Note: the PDK is modified. The flow below ran on IHP SG13G2 with a modified .lib file, in which the cells' delays, pin capacitances and power were randomly rescaled. The results are therefore not those of the original IHP SG13G2. The other PDK files (.lef, .gds, wire RC) are unchanged.

==> src/rtl/stream_pkg.sv <==
// ============================================================================
// Module : stream_pkg
// Brief  : Shared types, FSM encodings and lane helpers for the stream width converters.
// Rev    : 1.0
// ============================================================================
`default_nettype none

package stream_pkg;

  localparam int c_MAX_LANES = 32;

  localparam int       c_ST_W    = 1;
  localparam logic [0:0] c_ST_IDLE = 1'b0;
  localparam logic [0:0] c_ST_SEND = 1'b1;

  // Index of the lowest set bit, 0 when the mask is empty.
  function automatic int unsigned lowest_set(input logic [c_MAX_LANES-1:0] mask);
    lowest_set = 0;
    for (int i = c_MAX_LANES - 1; i >= 0; i--) begin
      if (mask[i]) lowest_set = i;
    end
  endfunction

endpackage

`default_nettype wire

==> src/rtl/lane_prio_enc.sv <==
// ============================================================================
// Module : lane_prio_enc
// Brief  : Combinational priority encoder: lane mask -> lowest set index + found flag.
// Rev    : 1.0
// ============================================================================
`default_nettype none

module lane_prio_enc
  import stream_pkg::*;
#(
  parameter int N     = 2,
  parameter int IDX_W = $clog2(N)
) (
  input  logic [N-1:0]     i_mask,
  output logic [IDX_W-1:0] o_idx,
  output logic             o_found
);

  logic [c_MAX_LANES-1:0] w_mask_ext;

  assign w_mask_ext = c_MAX_LANES'(i_mask);
  assign o_idx      = IDX_W'(lowest_set(w_mask_ext));
  assign o_found    = |i_mask;

endmodule

`default_nettype wire

==> src/rtl/stream_downsize.sv <==
// ============================================================================
// Module : stream_downsize
// Brief  : Splits each wide beat into one narrow beat per kept lane, lane 0 first.
// Rev    : 1.0
// ============================================================================
`default_nettype none

module stream_downsize
  import stream_pkg::*;
#(
  parameter int T_DATA_WIDTH = 4,
  parameter int T_DATA_RATIO = 2
) (
  input  logic                                 clk,
  input  logic                                 rst_n,
  input  logic [T_DATA_WIDTH*T_DATA_RATIO-1:0] s_data_i,
  input  logic [T_DATA_RATIO-1:0]              s_keep_i,
  input  logic                                 s_last_i,
  input  logic                                 s_valid_i,
  output logic                                 s_ready_o,
  output logic [T_DATA_WIDTH-1:0]              m_data_o,
  output logic                                 m_last_o,
  output logic                                 m_valid_o,
  input  logic                                 m_ready_i
);

  localparam int c_IDX_W = $clog2(T_DATA_RATIO);
  typedef logic [c_IDX_W-1:0] lane_idx_t;

  logic [c_ST_W-1:0]                    r_state;
  logic [c_ST_W-1:0]                    w_state_nxt;
  logic [T_DATA_WIDTH*T_DATA_RATIO-1:0] r_buf_data;
  logic [T_DATA_RATIO-1:0]              r_rem_mask;
  logic                                 r_buf_last;
  logic [T_DATA_WIDTH-1:0]              r_m_data;
  logic                                 r_m_last;
  logic                                 w_m_valid;

  lane_idx_t                            w_keep_idx;
  lane_idx_t                            w_rem_idx;
  logic                                 w_keep_found;
  logic                                 w_rem_found;
  logic [T_DATA_RATIO-1:0]              w_keep_rest;
  logic [T_DATA_RATIO-1:0]              w_rem_rest;
  logic                                 w_s_hs;
  logic                                 w_m_hs;
  logic                                 w_load;

  lane_prio_enc #(.N(T_DATA_RATIO), .IDX_W(c_IDX_W)) u_keep_enc (
    .i_mask  (s_keep_i),
    .o_idx   (w_keep_idx),
    .o_found (w_keep_found)
  );

  lane_prio_enc #(.N(T_DATA_RATIO), .IDX_W(c_IDX_W)) u_rem_enc (
    .i_mask  (r_rem_mask),
    .o_idx   (w_rem_idx),
    .o_found (w_rem_found)
  );

  assign w_keep_rest = s_keep_i   & ~({{(T_DATA_RATIO-1){1'b0}}, 1'b1} << w_keep_idx);
  assign w_rem_rest  = r_rem_mask & ~({{(T_DATA_RATIO-1){1'b0}}, 1'b1} << w_rem_idx);

  // Ready looks through the output stage only once the buffered word is fully drained.
  assign s_ready_o = rst_n & (~w_m_valid | (m_ready_i & ~w_rem_found));
  assign w_s_hs    = s_valid_i & s_ready_o;
  assign w_m_hs    = w_m_valid & m_ready_i;
  assign w_load    = w_s_hs & w_keep_found;

  always_ff @(posedge clk) begin
    if (!rst_n) r_state <= c_ST_IDLE;
    else        r_state <= w_state_nxt;
  end

  always_comb begin
    w_state_nxt = r_state;
    case (r_state)
      c_ST_IDLE: if (w_load) w_state_nxt = c_ST_SEND;
      c_ST_SEND: if (w_m_hs && !w_rem_found && !w_load) w_state_nxt = c_ST_IDLE;
      default:   w_state_nxt = c_ST_IDLE;
    endcase
  end

  always_comb begin
    w_m_valid = (r_state == c_ST_SEND);
  end

  always_ff @(posedge clk) begin
    if (!rst_n) begin
      r_buf_data <= '0;
      r_rem_mask <= '0;
      r_buf_last <= 1'b0;
      r_m_data   <= '0;
      r_m_last   <= 1'b0;
    end else if (w_load) begin
      r_buf_data <= s_data_i;
      r_rem_mask <= w_keep_rest;
      r_buf_last <= s_last_i;
      r_m_data   <= s_data_i[w_keep_idx*T_DATA_WIDTH +: T_DATA_WIDTH];
      r_m_last   <= s_last_i & ~(|w_keep_rest);
    end else if (w_m_hs && w_rem_found) begin
      r_rem_mask <= w_rem_rest;
      r_m_data   <= r_buf_data[w_rem_idx*T_DATA_WIDTH +: T_DATA_WIDTH];
      r_m_last   <= r_buf_last & ~(|w_rem_rest);
    end else if (w_m_hs) begin
      r_m_last   <= 1'b0;
    end
  end

  assign m_data_o  = r_m_data;
  assign m_last_o  = r_m_last;
  assign m_valid_o = w_m_valid;

endmodule

`default_nettype wire
==> config.mk <==
export PLATFORM = ihp-sg13g2
export DESIGN_NAME = stream_downsize
export DESIGN_NICKNAME = d
export VERILOG_FILES = /design/src/rtl/stream_pkg.sv /design/src/rtl/lane_prio_enc.sv /design/src/rtl/stream_downsize.sv
export SDC_FILE = /design/constraint.sdc
export NUM_CORES = 1
export LEC_CHECK = 0
export ABC_AREA = 1
export BUFFER_PORTS_ARGS = -buffer_cell sg13g2_buf_2
export CAP_MARGIN = 20
export CORE_AREA = 18 18 81 84
export CTS_CLUSTER_DIAMETER = 120
export DETAILED_ROUTE_END_ITERATION = 6
export DIE_AREA = 0 0 99 102
export LIB_FILES = /design/modified/sg13g2_stdcell_typ_1p20V_25C.lib
export PLACE_DENSITY = 0.62
export SYNTH_ARGS = -nofsm -noshare
export SYNTH_HDL_FRONTEND = slang
export SYNTH_SLANG_ARGS = --single-unit
==> constraint.sdc <==
create_clock -name clk -period 1.3 [get_ports clk]
set_input_delay 0.065 -clock clk [delete_from_list [all_inputs] [get_ports clk]]
set_output_delay 0.065 -clock clk [all_outputs]
set_load 0.01 [all_outputs]
==> ihp-sg13g2_excerpts/config.mk <==
# Some lines of ihp-sg13g2/config.mk
# A value set with ?= is a default, which the design's own settings replace.
export DONT_USE_CELLS += \
sg13g2_lgcp_1 \
sg13g2_sighold \
sg13g2_slgcp_1 \
sg13g2_dfrbp_2
export CORE_MARGIN ?= 17.5
export PLACE_DENSITY ?= 0.65
export MIN_ROUTING_LAYER    ?= Metal2
export MAX_ROUTING_LAYER    ?= Metal5
==> ihp-sg13g2_excerpts/tech.lef <==
# Some lines of ihp-sg13g2/lef/sg13g2_tech.lef
LAYER Metal2
  TYPE ROUTING ;
  DIRECTION VERTICAL ;
  PITCH 0.48 ;
  WIDTH 0.20 ;
END Metal2
LAYER Metal3
  TYPE ROUTING ;
  DIRECTION HORIZONTAL ;
  PITCH 0.42 ;
  WIDTH 0.20 ;
END Metal3
LAYER Metal4
  TYPE ROUTING ;
  DIRECTION VERTICAL ;
  PITCH 0.48 ;
  WIDTH 0.20 ;
END Metal4
LAYER Metal5
  TYPE ROUTING ;
  DIRECTION HORIZONTAL ;
  PITCH 0.42 ;
  WIDTH 0.20 ;
END Metal5
# Some lines of ihp-sg13g2/lef/sg13g2_stdcell.lef
SITE CoreSite
  CLASS CORE ;
  SIZE 0.48 BY 3.78 ;
END CoreSite
==> ihp-sg13g2_excerpts/setRC.tcl <==
# Some lines of ihp-sg13g2/setRC.tcl
# kohm/um and pF/um, for estimates until the routed wires are extracted.
set_layer_rc -layer Metal2 -resistance 2.53519E-03 -capacitance 1.69121E-04
set_layer_rc -layer Metal3 -resistance 1.54329E-03 -capacitance 1.82832E-04
set_layer_rc -layer Metal4 -resistance 6.31424E-04 -capacitance 1.66454E-04
set_layer_rc -layer Metal5 -resistance 6.84051E-04 -capacitance 8.57431E-05
set_wire_rc -signal -resistance 2.07259E-03 -capacitance 1.73072E-04
set_wire_rc -clock -resistance 2.48603E-03 -capacitance 1.44812E-04
==> ihp-sg13g2_excerpts/modified/cells.lib <==
/* modified .lib: these are not the original PDK's values */
/* An excerpt, not the whole library; the values are the modified ones that the flow read. It holds,
   for a selection of cell families, the type with the most total area after synthesis of run 1. It
   also covers part of the worst setup path after layout of run 1. Delay tables are given for some
   arcs of that path, cut to the rows and columns near its slews and loads. Further tables are
   examples, with their first few index points only. Everything else is left out. */
/* /design/modified/sg13g2_stdcell_typ_1p20V_25C.lib (modified) */
library (sg13g2_stdcell_typ_1p20V_25C) {
  delay_model : table_lookup;
  capacitive_load_unit (1,pf);
  leakage_power_unit : "1pW";
  time_unit : "1ns";
  voltage_unit : "1V";
  nom_voltage : 1.2;
  power_lut_template (POWER_7x7ds1) {
    variable_1 : input_transition_time;
    variable_2 : total_output_net_capacitance;
  }
  lu_table_template (TIMING_DELAY_7x7ds1) {
    variable_1 : input_net_transition;
    variable_2 : total_output_net_capacitance;
  }
  power_lut_template (passive_POWER_7x1ds1) {
    variable_1 : input_transition_time;
  }
  cell (sg13g2_a21oi_1) {
    area : 9.072;
    cell_leakage_power : 89.2921;
    pin (Y) {
      direction : "output";
      function : "!((A1*A2)+B1)";
      max_capacitance : 0.3;
      timing () {
        related_pin : "A1";
        timing_sense : negative_unate;
        timing_type : combinational;
        cell_rise (TIMING_DELAY_7x7ds1) {
          index_1 ("0.0186, 0.0966");
          index_2 ("0.001, 0.0234, 0.039");
          values ( \
            "0.0830311, 0.316304, 0.475663", \
            "0.128587, 0.373757, 0.533866" \
          );
        }
      }
    }
    pin (A1) {
      direction : "input";
      capacitance : 0.00313448;
    }
    pin (A2) {
      direction : "input";
      capacitance : 0.00317147;
    }
    pin (B1) {
      direction : "input";
      capacitance : 0.00299342;
    }
  }
  cell (sg13g2_buf_16) {
    area : 45.36;
    cell_leakage_power : 1523.93;
    pin (X) {
      direction : "output";
      function : "A";
      max_capacitance : 4.8;
    }
    pin (A) {
      direction : "input";
      capacitance : 0.0219944;
    }
  }
  cell (sg13g2_buf_8) {
    area : 23.5872;
    pin (X) {
      direction : "output";
      function : "A";
      max_capacitance : 2.4;
      timing () {
        related_pin : "A";
        timing_sense : positive_unate;
        timing_type : combinational;
        cell_fall (TIMING_DELAY_7x7ds1) {
          index_1 ("0.0186, 0.0966, 0.174, 0.3294");
          index_2 ("0.001, 0.1872");
          values ( \
            "0.09267, 0.189018", \
            "0.147291, 0.245418", \
            "0.183657, 0.284965", \
            "0.236191, 0.344684" \
          );
        }
      }
    }
    pin (A) {
      direction : "input";
      capacitance : 0.0110499;
    }
  }
  cell (sg13g2_dfrbpq_1) {
    area : 48.9888;
    cell_leakage_power : 444.149;
    pin (Q) {
      direction : "output";
      function : "IQ";
      max_capacitance : 0.3;
    }
    pin (CLK) {
      direction : "input";
      capacitance : 0.00307434;
      internal_power () {
        rise_power (passive_POWER_7x1ds1) {
          index_1 ("0.0186, 0.0966");
          values ( \
            "0.00961072, 0.00927463" \
          );
        }
      }
    }
    pin (D) {
      direction : "input";
      capacitance : 0.00157578;
    }
    pin (RESET_B) {
      direction : "input";
      capacitance : 0.00564619;
    }
    ff (IQ,IQN) {
      clear : "RESET_B'";
      clocked_on : "CLK";
      next_state : "D";
    }
  }
  cell (sg13g2_dfrbpq_2) {
    area : 50.8032;
    pin (Q) {
      direction : "output";
      function : "IQ";
      max_capacitance : 0.6;
      timing () {
        related_pin : "CLK";
        timing_sense : non_unate;
        timing_type : rising_edge;
        cell_fall (TIMING_DELAY_7x7ds1) {
          index_1 ("0.0966, 0.174");
          index_2 ("0.001, 0.0468");
          values ( \
            "0.20846, 0.272007", \
            "0.234282, 0.297824" \
          );
        }
      }
    }
    pin (CLK) {
      direction : "input";
      capacitance : 0.00308476;
    }
    pin (D) {
      direction : "input";
      capacitance : 0.00157984;
    }
    pin (RESET_B) {
      direction : "input";
      capacitance : 0.0056951;
    }
    ff (IQ,IQN) {
      clear : "RESET_B'";
      clocked_on : "CLK";
      next_state : "D";
    }
  }
  cell (sg13g2_inv_1) {
    area : 5.4432;
    cell_leakage_power : 55.4428;
    pin (Y) {
      direction : "output";
      function : "!(A)";
      max_capacitance : 0.3;
      internal_power () {
        related_pin : "A";
        rise_power (POWER_7x7ds1) {
          index_1 ("0.0186, 0.0966, 0.174");
          index_2 ("0.001, 0.0234");
          values ( \
            "0.00141208, 0.00181585", \
            "0.00141167, 0.00159109", \
            "0.0015823, 0.00153929" \
          );
        }
      }
    }
    pin (A) {
      direction : "input";
      capacitance : 0.00392841;
    }
  }
  cell (sg13g2_inv_4) {
    area : 10.8864;
    pin (Y) {
      direction : "output";
      function : "!(A)";
      max_capacitance : 1.2;
      timing () {
        related_pin : "A";
        timing_sense : negative_unate;
        timing_type : combinational;
        cell_rise (TIMING_DELAY_7x7ds1) {
          index_1 ("0.0186, 0.0966, 0.174");
          index_2 ("0.001, 0.0936");
          values ( \
            "0.0264018, 0.133367", \
            "0.0490843, 0.200382", \
            "0.059994, 0.253337" \
          );
        }
      }
    }
    pin (A) {
      direction : "input";
      capacitance : 0.0153729;
    }
  }
  cell (sg13g2_nand2_1) {
    area : 7.2576;
    cell_leakage_power : 90.9951;
    pin (Y) {
      direction : "output";
      function : "!(A*B)";
      max_capacitance : 0.3;
      internal_power () {
        related_pin : "B";
        rise_power (POWER_7x7ds1) {
          index_1 ("0.0186, 0.0966");
          index_2 ("0.001, 0.0234, 0.039");
          values ( \
            "0.00243605, 0.0026203, 0.00258948", \
            "0.00224554, 0.0024503, 0.00245679" \
          );
        }
      }
    }
    pin (A) {
      direction : "input";
      capacitance : 0.00308795;
    }
    pin (B) {
      direction : "input";
      capacitance : 0.00318659;
    }
  }
  cell (sg13g2_nand2_2) {
    area : 10.8864;
    pin (Y) {
      direction : "output";
      function : "!(A*B)";
      max_capacitance : 0.6;
      timing () {
        related_pin : "A";
        timing_sense : negative_unate;
        timing_type : combinational;
        cell_rise (TIMING_DELAY_7x7ds1) {
          index_1 ("0.0186, 0.0966");
          index_2 ("0.001, 0.0468");
          values ( \
            "0.027396, 0.116169", \
            "0.0522223, 0.173332" \
          );
        }
        cell_fall (TIMING_DELAY_7x7ds1) {
          index_1 ("0.0186, 0.0966, 0.174");
          index_2 ("0.001, 0.0468, 0.078");
          values ( \
            "0.0371971, 0.172173, 0.26128", \
            "0.06521, 0.227646, 0.317836", \
            "0.0810156, 0.27583, 0.371553" \
          );
        }
      }
    }
    pin (A) {
      direction : "input";
      capacitance : 0.00598303;
    }
    pin (B) {
      direction : "input";
      capacitance : 0.00611305;
    }
  }
  cell (sg13g2_nand4_1) {
    area : 10.8864;
    pin (Y) {
      direction : "output";
      function : "!(A*B*C*D)";
      max_capacitance : 0.3;
      timing () {
        related_pin : "A";
        timing_sense : negative_unate;
        timing_type : combinational;
        cell_fall (TIMING_DELAY_7x7ds1) {
          index_1 ("0.0186, 0.0966");
          index_2 ("0.001, 0.0234");
          values ( \
            "0.0765705, 0.316521", \
            "0.1116, 0.361131" \
          );
        }
      }
    }
    pin (A) {
      direction : "input";
      capacitance : 0.003072;
    }
    pin (B) {
      direction : "input";
      capacitance : 0.00322106;
    }
    pin (C) {
      direction : "input";
      capacitance : 0.0032411;
    }
    pin (D) {
      direction : "input";
      capacitance : 0.00320929;
    }
  }
  cell (sg13g2_o21ai_1) {
    area : 9.072;
    cell_leakage_power : 159.566;
    pin (Y) {
      direction : "output";
      function : "!((A1+A2)*B1)";
      max_capacitance : 0.3;
      timing () {
        related_pin : "A1";
        timing_sense : negative_unate;
        timing_type : combinational;
        cell_rise (TIMING_DELAY_7x7ds1) {
          index_1 ("0.0186, 0.0966");
          index_2 ("0.001, 0.0234");
          values ( \
            "0.126999, 0.424891", \
            "0.181162, 0.486461" \
          );
        }
      }
    }
    pin (A1) {
      direction : "input";
      capacitance : 0.00485503;
    }
    pin (A2) {
      direction : "input";
      capacitance : 0.00481046;
    }
    pin (B1) {
      direction : "input";
      capacitance : 0.00462187;
    }
  }
  cell (sg13g2_or2_1) {
    area : 9.072;
    cell_leakage_power : 121.789;
    pin (X) {
      direction : "output";
      function : "(A+B)";
      max_capacitance : 0.3;
      timing () {
        related_pin : "A";
        timing_sense : positive_unate;
        timing_type : combinational;
        cell_rise (TIMING_DELAY_7x7ds1) {
          index_1 ("0.0186, 0.0966");
          index_2 ("0.001, 0.0234, 0.039");
          values ( \
            "0.059185, 0.128458, 0.174063", \
            "0.0982069, 0.168029, 0.21369" \
          );
        }
      }
    }
    pin (A) {
      direction : "input";
      capacitance : 0.00278969;
    }
    pin (B) {
      direction : "input";
      capacitance : 0.00259575;
    }
  }
  cell (sg13g2_tiehi) {
    area : 7.2576;
    cell_leakage_power : 49.9368;
    pin (L_HI) {
      direction : "output";
      function : "1";
    }
  }
}
Results with the modified .lib:
* Word-level counts from Yosys, hierarchy flattened *
Index checks and enable logic that the tools add are counted.

word-level totals
  register bits = 17
  output and inout port bits = 7
  word-level logic and storage cells = 51

operators by class
  shift operators = 4
  multiplexer cells = 14
  bitwise logic cells = 16
  reductions and logical operators = 11

operator list
  cell                 number
  $shiftx 8x4->4       2
  $mux 1               9
  $mux 4               2
  $reduce_or 2->1      4
  $and 1x1->1          7
  $and 2x2->2          2
  $mux 2               2
  $not 1->1            4
  $not 2->2            2
  $shl 1x1->2 const A  2
  $logic_and 1x1->1    3
  $reduce_bool 3->1    1
  $logic_not 1->1      2
  $pmux 1 s2           1
  $reduce_bool 2->1    1
  $or 1x1->1           1

* Logic depth before layout (Yosys ltp) *
Gate-level depths: netlist of run 1.

  word-level depth = 11
  gate-level depth with buffers = 11

* Hierarchy *
From an unflattened synthesis of run 1, not the netlist that was laid out.

unflattened totals
  cell total of the unflattened synthesis = 160
  area total of the unflattened synthesis = 2086.6 um2

modules (own cells, without submodules)
  module           times used  cells each  area an instance (um2)
  stream_downsize  1           152         2010.4
  lane_prio_enc    2           4           38.1

* Worst setup path before layout of run 1 *
No wires, ideal clock.

  path kind = reg2reg
  start point = register r_rem_mask[1]
  end point = register r_m_data[3] (netlist: m_data_o[3])
  arrival = 1.159 ns
  data required time = 1.174 ns
  path slack = 0.014 ns
  cell stages (with the launch flop) = 12
  period minus slack after synthesis = 1.286 ns
  cell sequence = dfrbpq_1 inv_4 nand2_2 nand2_2 nand4_1 buf_4 inv_8 buf_16 nand2_2 nand2_1 nand3_1 inv_1

on the way
  cells in the longest elaborated chain, start to end = 8
  elaborated cells on any way between the ends = 14

RTL lines
  item                                                    RTL line                RTL
  start: declaration                                      stream_downsize.sv:33   logic [T_DATA_RATIO-1:0] r_rem_mask;
  start signal: assignment                                stream_downsize.sv:97   r_rem_mask <= w_keep_rest;
  start signal: assignment                                stream_downsize.sv:102  r_rem_mask <= w_rem_rest;
  branches (longest 8 deep; another with $shiftx 8x4->4)  -
  end signal: assignment                                  stream_downsize.sv:99   r_m_data <= s_data_i[w_keep_idx*T_DATA_WIDTH +: T_DATA_WIDTH];
  end signal: assignment                                  stream_downsize.sv:103  r_m_data <= r_buf_data[w_rem_idx*T_DATA_WIDTH +: T_DATA_WIDTH];
  end: declaration                                        stream_downsize.sv:35   logic [T_DATA_WIDTH-1:0] r_m_data;

Parallel ways; which one is timed is not known. The select of a mux whose other input is x is not followed.
A chain may end at the register's enable or synchronous reset.

* Worst setup path in the final report of run 1 *
  start point = register r_rem_mask[1]
  end point = register r_m_data[0] (netlist: m_data_o[0])

Same word-level chain as after synthesis.

* The excerpt's cells in the synthesized netlist of run 1 *
cells by type
  cell             number  area of all instances (um2)
  dfrbpq_1         12      587.9
  nand2_1          31      225.0
  inv_1            15      81.6
  a21oi_1          5       45.4
  buf_16           1       45.4
  o21ai_1          5       45.4
  nand2_2          4       43.5
  nand4_1          2       21.8
  inv_4            1       10.9
  or2_1            1       9.1
  tiehi            1       7.3
  other types (7)  19      197.8
  all cells        97      1320.9

* Cell delays on the worst setup path of the routed design of run 1 *
Extracted parasitics: loads include the wires, and delays are computed at the effective capacitance, not at the whole load.

launch
  path kind = reg2reg
  clock arrival at the launching flip-flop = 0.2706 ns

arcs
  cell      arc       transitions   input wire delay (ns)  input transition (ns)  output load (pF)  cell delay (ns)
  dfrbpq_2  CLK to Q  rise to fall  0.0000                 0.1141                 0.0192            0.2396
  inv_4     A to Y    fall to rise  0.0001                 0.0430                 0.0068            0.0410
  nand2_2   A to Y    rise to fall  0.0001                 0.0299                 0.0068            0.0587
  nand2_2   A to Y    fall to rise  0.0000                 0.0453                 0.0092            0.0539
  nand4_1   A to Y    rise to fall  0.0001                 0.0504                 0.0118            0.2086
  buf_8     A to X    fall to fall  0.0001                 0.2157                 0.0629            0.2315
  buf_8     A to X    fall to fall  0.0012                 0.0653                 0.0191            0.1348
  nand3_1   A to Y    fall to rise  0.0001                 0.0354                 0.0034            0.0511
  nand3_1   A to Y    rise to fall  0.0000                 0.0642                 0.0058            0.1194
  nand2_1   A to Y    fall to rise  0.0001                 0.1015                 0.0054            0.0821
  inv_1     A to Y    rise to fall  0.0001                 0.0657                 0.0020            0.0549

end of the path
  arrival = 1.5480 ns
  data required time = 1.4659 ns
  path slack = -0.0821 ns

Results with the modified .lib:
==> flow_results.xml, run 1 <==
<?xml version="1.0" encoding="UTF-8"?>
<metrics>
  <group name="timing">
    <metric name="fin_crit_sh" unit="">1.06</metric>
    <metric name="min_period" unit="ns">1.38</metric>
    <metric name="pins_over_their_fanout_limit" unit="">0</metric>
    <metric name="setup_slack" unit="ns">-0.0821</metric>
    <metric name="tns" unit="ns">-0.461</metric>
    <metric name="fin_worst_skew" unit="ns">0.00686</metric>
    <metric name="setup_viol" unit="">10</metric>
    <metric name="timing.final.max_slew_violations" unit="">0</metric>
    <metric name="final.hold.worst_slack" unit="ns">0.0647</metric>
    <metric name="worst_slew_margin_rel" unit="">0.903</metric>
    <metric name="tightestPinTransition" unit="ns">0.244</metric>
    <metric name="final-hold-violation-count" unit="">0</metric>
    <metric name="max_freq" unit="GHz">0.724</metric>
    <metric name="rsz0062_at_grt" unit="">yes</metric>
  </group>
  <group name="clock_tree">
    <metric name="clockBufferDepth" unit="">2</metric>
    <metric name="htreeDepth" unit="">1</metric>
    <metric name="ctsHoldBuffers" unit="">0</metric>
    <metric name="tritoncts_num_sinks" unit="">12</metric>
    <metric name="cts.reportedPaths.clkPinSlew" unit="ns">0.11</metric>
    <metric name="clk_latency" unit="ns">0.27</metric>
    <metric name="cts_tree" unit="">done</metric>
    <metric name="number_of_cts_inserted_buffers" unit="">3</metric>
    <metric name="clock-root-buffer" unit="">buf_2</metric>
  </group>
  <group name="worst_setup_path">
    <metric name="r2r_start" unit="">r_rem_mask[1]</metric>
    <metric name="critical_path.max_stage_delay" unit="ns">0.24</metric>
    <metric name="reg2regPathDepth" unit="">10</metric>
    <metric name="critical_path.cell_chain" unit="">inv_4, nand2_2, nand2_2, nand4_1, buf_8, buf_8, nand3_1, nand3_1, nand2_1, inv_1</metric>
    <metric name="timing.critical_path.fanout_max" unit="">7</metric>
    <metric name="rr_endpoint" unit="">m_data_o[0]</metric>
    <metric name="criticalPathCategory" unit="">reg -&gt; reg</metric>
    <metric name="end_kind" unit="">flip-flop</metric>
    <metric name="rrSetupSlack" unit="ns">-0.08</metric>
    <metric name="worst-endpoint-required" unit="ns">1.47</metric>
    <metric name="critPathLaunchType" unit="">flip-flop</metric>
    <metric name="endpoint" unit="">m_data_o[0]</metric>
    <metric name="critical_path.n_buffers_inverters" unit="">4</metric>
    <metric name="crit_slowest_cell" unit="">dfrbpq_2</metric>
    <metric name="worst_ep_arrival_time" unit="ns">1.55</metric>
    <metric name="critical_path.startpoint" unit="">r_rem_mask[1]</metric>
    <metric name="path_delay_family" unit="">simple AND/OR/NAND/NOR gates</metric>
    <metric name="crit_cells" unit="">10</metric>
  </group>
  <group name="synth">
    <metric name="synth.cells.most_frequent" unit="">31 x nand2_1, 15 x inv_1, 12 x dfrbpq_1, 11 x nand3_1</metric>
    <metric name="synth_seq_area_share" unit="">0.445</metric>
    <metric name="synth_top_area_share" unit="">0.445</metric>
    <metric name="synth_flop_cell" unit="">dfrbpq_1</metric>
    <metric name="synth_cell_type_count" unit="">18</metric>
    <metric name="synth-warning-count" unit="">1</metric>
    <metric name="yosysMostFrequentCell" unit="">nand2_1</metric>
    <metric name="synthesis.area" unit="µm²">1320</metric>
    <metric name="synth_top_cell_by_area" unit="">dfrbpq_1</metric>
    <metric name="syn-instance-count" unit="">97</metric>
    <metric name="syn-mean-instance-area" unit="µm²">13.6</metric>
    <metric name="synth_area_leaders" unit="">dfrbpq_1 45%, nand2_1 17%, nand3_1 7.6%, inv_1 6.2%, a21oi_1 3.4%</metric>
    <metric name="ys_seq_elements" unit="">12</metric>
  </group>
  <group name="die">
    <metric name="io-pin-count" unit="">22</metric>
    <metric name="row_count" unit="">17</metric>
    <metric name="initial_core_utilization" unit="">0.329</metric>
    <metric name="floorplan.die.width" unit="µm">99</metric>
    <metric name="die_height" unit="µm">102</metric>
    <metric name="tapCellCount" unit="">0</metric>
    <metric name="die_footprint" unit="µm²">10100</metric>
    <metric name="design.core.area" unit="µm²">4010</metric>
  </group>
  <group name="worst_hold_path">
    <metric name="hold_class" unit="">in -&gt; reg</metric>
  </group>
  <group name="place">
    <metric name="placement.setup.worst_slack" unit="ns">-0.0665</metric>
    <metric name="port_buffers" unit="">21</metric>
    <metric name="dp_hpwl" unit="µm">1990</metric>
    <metric name="gpl_wtd_cong" unit="">0.489</metric>
  </group>
  <group name="final_layout">
    <metric name="nNetsFinal" unit="">162</metric>
    <metric name="antenna_cells_inserted" unit="">0</metric>
    <metric name="layout-area-overhead-vs-synth" unit="%">31.9</metric>
    <metric name="final_layout_size_suffix_gt1_frac" unit="">0.297</metric>
  </group>
  <group name="status">
    <metric name="violations" unit="">negative setup slack</metric>
    <metric name="status" unit="">complete, but fails checks</metric>
  </group>
  <group name="global_routing">
    <metric name="antenna_found_initial" unit="">0</metric>
    <metric name="number_of_global_route_vias_before_repair" unit="">668</metric>
    <metric name="grt_util_all_layers" unit="">0.0378</metric>
    <metric name="global_route_wire_length_before_repair" unit="µm">4070</metric>
    <metric name="grt_start_max_net_pins" unit="">9</metric>
    <metric name="grt.overflow.total" unit="">0</metric>
  </group>
  <group name="power">
    <metric name="finalPower" unit="W">0.000684</metric>
    <metric name="power_report.internal_total" unit="W">0.000538</metric>
    <metric name="power.combinational.fraction" unit="">0.155</metric>
    <metric name="powerDensity" unit="nW/µm²">393</metric>
    <metric name="vdd.ir_drop.worst" unit="V">0.00774</metric>
    <metric name="pwr-share-clk" unit="">0.188</metric>
    <metric name="switchingPower" unit="W">0.000146</metric>
    <metric name="power.leakage" unit="nW">127</metric>
    <metric name="power.share.sequential" unit="">0.657</metric>
    <metric name="power.share.switching" unit="">0.213</metric>
  </group>
  <group name="route">
    <metric name="via_count" unit="">658</metric>
    <metric name="routed_wl_per_cell" unit="µm">17.1</metric>
    <metric name="ant_nets" unit="">0</metric>
    <metric name="drc_violations_left" unit="">0</metric>
    <metric name="drt_first_iter_violations" unit="">61</metric>
    <metric name="post_drt_via_cell_ratio" unit="">4.54</metric>
    <metric name="wl" unit="µm">2480</metric>
    <metric name="drt_pass1_iterations" unit="">4</metric>
  </group>
  <group name="flow_run">
    <metric name="max_cap_violations" unit="">0</metric>
  </group>
</metrics>
==> timing repair <==
item	CTS	global route
setup buffers	1	1
resized for setup	8	3
endpoints found under the setup margin	9	12
pin swaps	1	2
==> state kept, by name (all words and copies together) (netlist names) <==
register,count
m_data_o,4
r_rem_mask,1
r_buf_last,1
m_valid_o,1
r_buf_data,4
m_last_o,1
==> worst min-delay path, delay by kind of cell <==
family	cells	cell delay, ns
buf+inv	1	0.10
compound gates	1	0.08
simple gates	1	0.05
==> cell type report <==
| class | instances | area [µm²] |
|---|---|---|
| sequential | 12 | 590 |
| clock buffer | 3 | 27.2 |
| inverter | 18 | 120 |
| multi-input combinational | 63 | 561 |
| tie | 12 | 87.1 |
| timing repair buffer | 37 | 357 |
| fill | 280 | 2270 |
==> placed cells by master (no fill, tap or decap) <==
cell	count
buf_1	12
inv_2	2
a21oi_2	3
dfrbpq_1	11
nand2_1	28
inv_8	1
a21oi_1	2
nand3_1	11
nand4_1	2
nand2b_1	2
inv_1	14
buf_2	25
or2_1	1
buf_8	3
inv_4	1
a21o_1	1
dfrbpq_2	1
nand3b_1	1
tiehi	12
nand2_2	7
o21ai_1	5
==> stage by stage <==
step | util | instances | cell area, µm²
final | 0.434 | 145 | 1740
after global routing | 0.434 | 145 | 1740
after CTS | 0.430 | 144 | 1720
after detailed placement | 0.410 | 140 | 1640
after global placement | 0.410 | 140 | 1640
after floorplan | - | 108 | 1400
==> cells by family (layout without fill, tap and decap cells) <==
logic type,Yosys count,in the layout,synth area share
AOI/OAI and AO/OA,11,11,0.0783
buffers and inverters,21,58,0.146
DFF,12,12,0.445
other,1,12,0.00549
and+or+nand+nor,52,52,0.326
==> power groups by stage <==
stage / Combinational (W) / Clock, W / Sequential (W)
2_1_floorplan: 0.0000578 / 0 / 0.000463
3_3_place_gp: 0.0000952 / 0 / 0.000462
3_5_place_dp: 0.0000963 / 0 / 0.000462
4_1_cts: 0.000105 / 0.000132 / 0.000449
5_1_grt: 0.000118 / 0.000147 / 0.000450
6_report: 0.000106 / 0.000129 / 0.000449
==> worst min path at each step <==
stage | start | to | slack [ns] | depth (start not counted)
3_5_place_dp | s_data_i[4] | r_buf_data[4] | 0.36 | 3
2_1_floorplan | rst_n | m_data_o[0] | 0.18 | 2
5_1_grt | s_data_i[5] | r_buf_data[5] | 0.04 | 3
4_1_cts | s_data_i[7] | r_buf_data[7] | 0.06 | 3
3_3_place_gp | s_data_i[4] | r_buf_data[4] | 0.35 | 3
6_report | s_data_i[5] | r_buf_data[5] | 0.06 | 3
==> routing by layer <==
layer   vias to the layer above  routed length (µm)  part of all wire  GRT usage
Metal4                        0                  34             0.014          0
Metal1                      395                   -                 -          -
Metal3                       12                 879              0.36     0.0505
Metal2                      251                1560              0.63      0.106
Metal5                        -                   0                 0          0
Note: power is estimated with default switching activity, not from simulation.
==> run 2, diff against run 1 <==
--- a/config.mk
+++ b/config.mk
@@ -5,7 +5,6 @@
 export SDC_FILE = /design/constraint.sdc
 export NUM_CORES = 1
 export LEC_CHECK = 0
-export ABC_AREA = 1
 export BUFFER_PORTS_ARGS = -buffer_cell sg13g2_buf_2
 export CAP_MARGIN = 20
 export CORE_AREA = 18 18 81 84
@@ -13,7 +12,7 @@
 export DETAILED_ROUTE_END_ITERATION = 6
 export DIE_AREA = 0 0 99 102
 export LIB_FILES = /design/modified/sg13g2_stdcell_typ_1p20V_25C.lib
-export PLACE_DENSITY = 0.62
+export PLACE_DENSITY = 0.61
 export SYNTH_ARGS = -nofsm -noshare
 export SYNTH_HDL_FRONTEND = slang
 export SYNTH_SLANG_ARGS = --single-unit
Results with the modified .lib:
==> run 2 against run 1 <==
The run still ends with negative setup slack unresolved. Register-to-register slack worse by 0.14 ns. Worst setup slack worse by 0.14 ns. Synthesized cell count down 23%. Clock power about the same. Design area down 1.2%. First-iteration DRC count down 41%. Non-clock buffer count up 1. Sequential cell count unchanged. Total power up 0.31%. Critical path type unchanged. Critical endpoint is now m_data_o[3].
==> flow_results.xml, run 2 <==
<?xml version="1.0" encoding="UTF-8"?>
<metrics>
  <group name="timing">
    <metric name="tightestPinTransition" unit="ns">0.360</metric>
    <metric name="worst_slew_margin_rel" unit="">0.856</metric>
    <metric name="tns" unit="ns">-2.28</metric>
    <metric name="final-hold-violation-count" unit="">0</metric>
    <metric name="fin_crit_sh" unit="">1.17</metric>
    <metric name="setup_viol" unit="">12</metric>
    <metric name="timing.final.max_slew_violations" unit="">0</metric>
    <metric name="pins_over_their_fanout_limit" unit="">0</metric>
    <metric name="rsz0062_at_grt" unit="">yes</metric>
    <metric name="min_period" unit="ns">1.52</metric>
    <metric name="max_freq" unit="GHz">0.656</metric>
    <metric name="setup_slack" unit="ns">-0.224</metric>
    <metric name="fin_worst_skew" unit="ns">0.00497</metric>
  </group>
  <group name="route">
    <metric name="routed_wl_per_cell" unit="µm">19.2</metric>
    <metric name="wl" unit="µm">2350</metric>
    <metric name="drc_violations_left" unit="">0</metric>
    <metric name="via_count" unit="">588</metric>
    <metric name="drt_first_iter_violations" unit="">36</metric>
    <metric name="ant_nets" unit="">0</metric>
    <metric name="post_drt_via_cell_ratio" unit="">4.82</metric>
    <metric name="drt_pass1_iterations" unit="">3</metric>
  </group>
  <group name="synth">
    <metric name="synth.area.mux_share" unit="">0.113</metric>
    <metric name="syn-instance-count" unit="">75</metric>
    <metric name="yosysMostFrequentCell" unit="">dfrbpq_1</metric>
    <metric name="synth_area_leaders" unit="">dfrbpq_1 46%, mux2_1 11%, a21oi_2 6.8%, nand2b_1 6.3%, nand2_2 5.1%</metric>
    <metric name="synth-warning-count" unit="">1</metric>
    <metric name="post_synth_and_or_nand_nor_area_fraction" unit="">0.208</metric>
    <metric name="ys_seq_elements" unit="">12</metric>
    <metric name="synth.cells.most_frequent" unit="">12 x dfrbpq_1, 9 x nand2b_1, 8 x mux2_1, 7 x a21oi_1</metric>
    <metric name="synth_top_area_share" unit="">0.456</metric>
    <metric name="synth_seq_area_share" unit="">0.456</metric>
    <metric name="synth_top_cell_by_area" unit="">dfrbpq_1</metric>
    <metric name="synthesis.area" unit="µm²">1290</metric>
    <metric name="syn-mean-instance-area" unit="µm²">17.2</metric>
    <metric name="synth_cell_type_count" unit="">21</metric>
    <metric name="synth_flop_cell" unit="">dfrbpq_1</metric>
    <metric name="combinational_family_with_the_most_area_after_synthesis" unit="">simple AND/OR/NAND/NOR gates</metric>
    <metric name="synth_xor_xnor_area_share" unit="">0.0113</metric>
    <metric name="synth_compound_area_frac" unit="">0.146</metric>
  </group>
  <group name="worst_setup_path">
    <metric name="critPathLaunchType" unit="">flip-flop</metric>
    <metric name="worst_ep_arrival_time" unit="ns">1.69</metric>
    <metric name="critical_path.n_buffers_inverters" unit="">2</metric>
    <metric name="crit_slowest_cell" unit="">a221oi_1</metric>
    <metric name="timing.critical_path.fanout_max" unit="">5</metric>
    <metric name="path_delay_family" unit="">compound AO/OA/AOI/OAI gates</metric>
    <metric name="criticalPathCategory" unit="">reg -&gt; reg</metric>
    <metric name="critical-path-top-cell-by-count" unit="">buf_2</metric>
    <metric name="critical_path.cell_chain" unit="">nand2b_2, a221oi_1, buf_2, buf_2, nand2b_1, a21oi_2</metric>
    <metric name="end_kind" unit="">flip-flop</metric>
    <metric name="worst-endpoint-required" unit="ns">1.46</metric>
    <metric name="critical_path.max_stage_delay" unit="ns">0.35</metric>
  </group>
  <group name="power">
    <metric name="power.leakage" unit="nW">129</metric>
    <metric name="finalPower" unit="W">0.000686</metric>
    <metric name="switchingPower" unit="W">0.000142</metric>
    <metric name="power.share.switching" unit="">0.206</metric>
    <metric name="pwr-share-clk" unit="">0.188</metric>
    <metric name="power.combinational.fraction" unit="">0.159</metric>
    <metric name="power_report.internal_total" unit="W">0.000544</metric>
    <metric name="power.share.sequential" unit="">0.653</metric>
    <metric name="powerDensity" unit="nW/µm²">399</metric>
    <metric name="vdd.ir_drop.worst" unit="V">0.00183</metric>
  </group>
  <group name="final_layout">
    <metric name="antenna_cells_inserted" unit="">0</metric>
    <metric name="layout.area.seq" unit="µm²">588</metric>
    <metric name="nNetsFinal" unit="">139</metric>
    <metric name="layout_common_cells" unit="">27 x buf_2, 12 x dfrbpq_1, 12 x tiehi, 12 x buf_1</metric>
    <metric name="fill_cells" unit="">274</metric>
    <metric name="mostFrequentLayoutCell" unit="">buf_2</metric>
    <metric name="final_design_area_no_fill" unit="µm²">1720</metric>
    <metric name="final_layout_size_suffix_gt1_frac" unit="">0.393</metric>
    <metric name="multi_input_gate_area" unit="µm²">644</metric>
    <metric name="layout-area-overhead-vs-synth" unit="%">33.5</metric>
  </group>
  <group name="clock_tree">
    <metric name="clock-root-buffer" unit="">buf_2</metric>
    <metric name="tritoncts_num_sinks" unit="">12</metric>
    <metric name="cts.reportedPaths.clkPinSlew" unit="ns">0.11</metric>
    <metric name="htreeDepth" unit="">1</metric>
    <metric name="clk_latency" unit="ns">0.27</metric>
    <metric name="number_of_cts_inserted_buffers" unit="">3</metric>
    <metric name="ctsHoldBuffers" unit="">0</metric>
    <metric name="cts_tree" unit="">done</metric>
    <metric name="clockBufferDepth" unit="">2</metric>
    <metric name="post_cts.repair.setup_buffers" unit="">0</metric>
  </group>
  <group name="global_routing">
    <metric name="global_route_wire_length_before_repair" unit="µm">3770</metric>
    <metric name="grt.overflow.total" unit="">0</metric>
    <metric name="number_of_global_route_vias_before_repair" unit="">652</metric>
    <metric name="grt_start_max_net_pins" unit="">9</metric>
    <metric name="antenna_found_initial" unit="">0</metric>
    <metric name="grt_util_all_layers" unit="">0.0341</metric>
  </group>
  <group name="die">
    <metric name="initial_core_utilization" unit="">0.321</metric>
    <metric name="die_footprint" unit="µm²">10100</metric>
    <metric name="die_height" unit="µm">102</metric>
    <metric name="design.core.area" unit="µm²">4010</metric>
    <metric name="row_count" unit="">17</metric>
    <metric name="io-pin-count" unit="">22</metric>
    <metric name="floorplan.die.width" unit="µm">99</metric>
    <metric name="tapCellCount" unit="">0</metric>
  </group>
  <group name="status">
    <metric name="violations" unit="">negative setup slack</metric>
    <metric name="status" unit="">complete, but fails checks</metric>
  </group>
  <group name="place">
    <metric name="gpl_wtd_cong" unit="">0.506</metric>
    <metric name="port_buffers" unit="">21</metric>
    <metric name="placedInstanceArea" unit="µm²">1660</metric>
    <metric name="dp_hpwl" unit="µm">1900</metric>
  </group>
  <group name="worst_hold_path">
    <metric name="hold_class" unit="">in -&gt; reg</metric>
  </group>
  <group name="flow_run">
    <metric name="max_cap_violations" unit="">0</metric>
  </group>
</metrics>
[run 2: final timing paths]
check	from	end	slack, ns	cells past startpoint
worst max-delay path	r_rem_mask[1]	m_data_o[3]	-0.22	6
worst min-delay path	s_last_i	r_buf_last	0.06	3
worst max register to register	r_rem_mask[1]	m_data_o[3]	-0.22	6
worst min register to register	r_buf_data[7]	r_buf_data[7]	0.40	2
[run 2: worst register-to-register path, stage delays in order, from the launching register on]
cell	delay [ns]
dfrbpq_1	0.21
nand2b_2	0.14
a221oi_1	0.35
buf_2	0.30
buf_2	0.17
nand2b_1	0.12
a21oi_2	0.12
[run 2: cells by family after synthesis]
kind of cell | Yosys count
AND/OR/NAND/NOR | 28
AO/OA/AOI/OAI | 16
flip-flops | 12
buffers and inverters | 9
multiplexers | 8
XOR/XNOR | 1
other | 1
[run 2: area by class of cell]
cell class                 count  share of cell area
sequential                    12               0.342
clock buffer                   3              0.0158
inverter                       4              0.0127
multi-input combinational     53               0.374
timing repair buffer          38               0.205
tie                           12              0.0506
[run 2: routing by layer]
layer	wire length, µm	GRT usage	up-vias
Metal5	0	0	-
Metal2	1520	0.0983	246
Metal4	0	0	0
Metal1	-	-	342
Metal3	824	0.0438	0
[run 2: stage by stage]
stage	setup WS (ns)	utilization	hold slack, ns	instances
3_5_place_dp	-0.159	0.415	0.348	119
6_report	-0.224	0.429	0.0610	122
3_3_place_gp	-0.0991	0.415	0.337	119
2_1_floorplan	-0.0397	-	0.178	86
5_1_grt	-0.336	0.429	0.0494	122
4_1_cts	-0.205	0.425	0.0502	122
[run 2: what timing repair did]
item,CTS,global route
gates resized for setup,4,3
pin swaps,5,0
endpoints found under the setup margin,12,13
hold endpoints to repair,0,0
[run 2: power by group through the flow]
stage | clock, W | combinational (W) | sequential, W
floorplan | 0 | 0.0000584 | 0.000462
global placement | 0 | 0.000104 | 0.000461
detailed placement | 0 | 0.000105 | 0.000461
CTS | 0.000136 | 0.000108 | 0.000448
global route | 0.000146 | 0.000120 | 0.000449
finish | 0.000129 | 0.000109 | 0.000448
==> run 3, diff against run 2 <==
==> constraint.sdc (replaced) <==
create_clock -name clk -period 1.36 [get_ports clk]
set_input_delay 0.068 -clock clk [delete_from_list [all_inputs] [get_ports clk]]
set_output_delay 0.068 -clock clk [all_outputs]
set_load 0.01 [all_outputs]
Results with the modified .lib:
==> run 3 against run 2 <==
The run still ends with negative setup slack unresolved. Combinational power is 4% lower. Critical path depth stayed put. Final cell count is 2.5% lower. Clock power is 6% lower.
==> flow_results.xml, run 3 (synthesis results as in run 2) <==
<?xml version="1.0" encoding="UTF-8"?>
<metrics>
  <group name="status">
    <metric name="status" unit="">complete, but fails checks</metric>
    <metric name="violations" unit="">negative setup slack</metric>
  </group>
  <group name="power">
    <metric name="power.leakage" unit="nW">131</metric>
    <metric name="powerDensity" unit="nW/µm²">382</metric>
    <metric name="vdd.ir_drop.worst" unit="V">0.00286</metric>
    <metric name="finalPower" unit="W">0.000655</metric>
  </group>
  <group name="timing">
    <metric name="final-hold-violation-count" unit="">0</metric>
    <metric name="max_freq" unit="GHz">0.663</metric>
    <metric name="worst_slew_margin_rel" unit="">0.876</metric>
    <metric name="fin_worst_skew" unit="ns">0.00169</metric>
    <metric name="timing.final.max_slew_violations" unit="">0</metric>
    <metric name="min_period" unit="ns">1.51</metric>
    <metric name="final.hold.worst_slack" unit="ns">0.0279</metric>
    <metric name="rsz0062_at_grt" unit="">yes</metric>
    <metric name="setup_viol" unit="">10</metric>
    <metric name="setup_slack" unit="ns">-0.148</metric>
    <metric name="fin_crit_sh" unit="">1.11</metric>
    <metric name="tightestPinTransition" unit="ns">0.310</metric>
    <metric name="pins_over_their_fanout_limit" unit="">0</metric>
  </group>
  <group name="final_layout">
    <metric name="final_cell_count_no_fill" unit="">119</metric>
    <metric name="mostFrequentLayoutCell" unit="">buf_2</metric>
    <metric name="fill_cells" unit="">263</metric>
    <metric name="layout-area-overhead-vs-synth" unit="%">33.2</metric>
    <metric name="layout_common_cells" unit="">28 x buf_2, 12 x tiehi, 11 x dfrbpq_1</metric>
    <metric name="final_layout_size_suffix_gt1_frac" unit="">0.420</metric>
    <metric name="antenna_cells_inserted" unit="">0</metric>
    <metric name="nNetsFinal" unit="">136</metric>
    <metric name="fin_util" unit="">0.428</metric>
  </group>
  <group name="route">
    <metric name="routed_wl_per_cell" unit="µm">20.2</metric>
    <metric name="ant_nets" unit="">0</metric>
    <metric name="wl" unit="µm">2410</metric>
    <metric name="drt_pass1_iterations" unit="">3</metric>
    <metric name="drt_first_iter_violations" unit="">18</metric>
    <metric name="post_drt_via_cell_ratio" unit="">4.97</metric>
    <metric name="drc_violations_left" unit="">0</metric>
    <metric name="via_count" unit="">591</metric>
  </group>
  <group name="die">
    <metric name="die_footprint" unit="µm²">10100</metric>
    <metric name="row_count" unit="">17</metric>
    <metric name="design.core.area" unit="µm²">4010</metric>
    <metric name="initial_core_utilization" unit="">0.321</metric>
    <metric name="die_height" unit="µm">102</metric>
    <metric name="floorplan.die.width" unit="µm">99</metric>
    <metric name="io-pin-count" unit="">22</metric>
    <metric name="tapCellCount" unit="">0</metric>
  </group>
  <group name="worst_hold_path">
    <metric name="hold_end" unit="">m_valid_o</metric>
    <metric name="hold_class" unit="">in -&gt; reg</metric>
    <metric name="min_from" unit="">rst_n</metric>
    <metric name="hold_depth" unit="">2</metric>
  </group>
  <group name="worst_setup_path">
    <metric name="crit_slowest_cell" unit="">a221oi_1</metric>
    <metric name="worst-endpoint-required" unit="ns">1.49</metric>
    <metric name="rr_endpoint" unit="">r_rem_mask[1]</metric>
    <metric name="r2r_start" unit="">r_rem_mask[1]</metric>
    <metric name="timing.critical_path.fanout_max" unit="">7</metric>
    <metric name="critical_path.max_stage_delay" unit="ns">0.31</metric>
    <metric name="end_kind" unit="">flip-flop</metric>
    <metric name="rrSetupSlack" unit="ns">-0.15</metric>
    <metric name="criticalPathCategory" unit="">reg -&gt; reg</metric>
    <metric name="critPathLaunchType" unit="">flip-flop</metric>
    <metric name="reg2regPathDepth" unit="">6</metric>
    <metric name="worst_ep_arrival_time" unit="ns">1.64</metric>
    <metric name="critical_path.cell_chain" unit="">nand2b_2, a221oi_1, buf_2, buf_8, nand3b_1, a21oi_2</metric>
  </group>
  <group name="clock_tree">
    <metric name="cts_tree" unit="">done</metric>
    <metric name="post_cts.repair.setup_buffers" unit="">0</metric>
    <metric name="htreeDepth" unit="">1</metric>
    <metric name="cts.reportedPaths.clkPinSlew" unit="ns">0.11</metric>
    <metric name="clk_latency" unit="ns">0.26</metric>
    <metric name="clockBufferDepth" unit="">2</metric>
    <metric name="clock-root-buffer" unit="">buf_2</metric>
    <metric name="ctsHoldBuffers" unit="">0</metric>
    <metric name="number_of_cts_inserted_buffers" unit="">3</metric>
    <metric name="tritoncts_num_sinks" unit="">12</metric>
  </group>
  <group name="place">
    <metric name="dp.cells" unit="">116</metric>
    <metric name="port_buffers" unit="">21</metric>
    <metric name="dp_hpwl" unit="µm">2020</metric>
    <metric name="gpl_wtd_cong" unit="">0.470</metric>
  </group>
  <group name="flow_run">
    <metric name="max_cap_violations" unit="">0</metric>
  </group>
  <group name="global_routing">
    <metric name="global_route_wire_length_before_repair" unit="µm">3790</metric>
    <metric name="antenna_found_initial" unit="">0</metric>
    <metric name="number_of_global_route_vias_before_repair" unit="">636</metric>
    <metric name="grt_start_max_net_pins" unit="">9</metric>
    <metric name="grt_util_all_layers" unit="">0.0345</metric>
    <metric name="grt.overflow.total" unit="">0</metric>
  </group>
</metrics>
[run 3: cell types whose count changed in the layout (fill, tap and decap cells not counted), sizes merged]
cell and change:
buf -3
[run 3: critical path, delay by kind of cell, from the launching register on]
| kind | cells | cell delay, ns |
|---|---|---|
| AO/OA/AOI/OAI | 2 | 0.43 |
| buffers and inverters | 2 | 0.46 |
| flip-flops | 1 | 0.22 |
| AND/OR/NAND/NOR | 2 | 0.26 |
[run 3: final cells by class]
cell class / count / area [µm²] / area share
clock buffers: 3 / 27.2 / 0.0159
flip-flops and latches: 12 / 590 / 0.344
inverters: 4 / 21.8 / 0.0127
tie cells: 12 / 87.1 / 0.0507
multi-input cells: 53 / 635 / 0.370
repair buffers: 35 / 356 / 0.207
[run 3: worst max-delay path by stage]
stage,end,slack [ns],from,depth (start not counted)
after floorplan,m_data_o[2],0.002,r_rem_mask[1],6
after global placement,r_rem_mask[1],-0.07,r_rem_mask[1],6
after detailed placement,r_rem_mask[1],-0.13,r_rem_mask[1],6
after CTS,m_data_o[3],-0.15,r_rem_mask[1],6
after global routing,m_data_o[3],-0.24,r_rem_mask[1],6
final,r_rem_mask[1],-0.15,r_rem_mask[1],6
[run 3: per-layer routing]
metal   up-vias  track usage  routed length [µm]
Metal5        -            0                   0
Metal4        0            0                  10
Metal3        2       0.0461                 870
Metal2      251       0.0973                1530
Metal1      338            -                   -
[run 3: stage by stage]
stage	TNS, ns	area [µm²]	setup WS, ns
floorplan	0	1370	0.00151
global placement	-0.439	1650	-0.0679
detailed placement	-0.960	1650	-0.133
CTS	-1.22	1690	-0.154
global route	-2.01	1720	-0.242
finish	-1.25	1720	-0.148
[run 3: report_power, final]
part           switching, W  total (W)  internal (W)
clock network     0.0000782   0.000121     0.0000429
logic             0.0000494   0.000105     0.0000558
registers        0.00000539   0.000429      0.000424
[run 3: repair_timing]
item | 4_1_cts | 5_1_grt
pin swaps | 7 | 5
endpoints found under the setup margin | 10 | 11
gates cloned | 0 | 0
gates resized for setup | 2 | 4
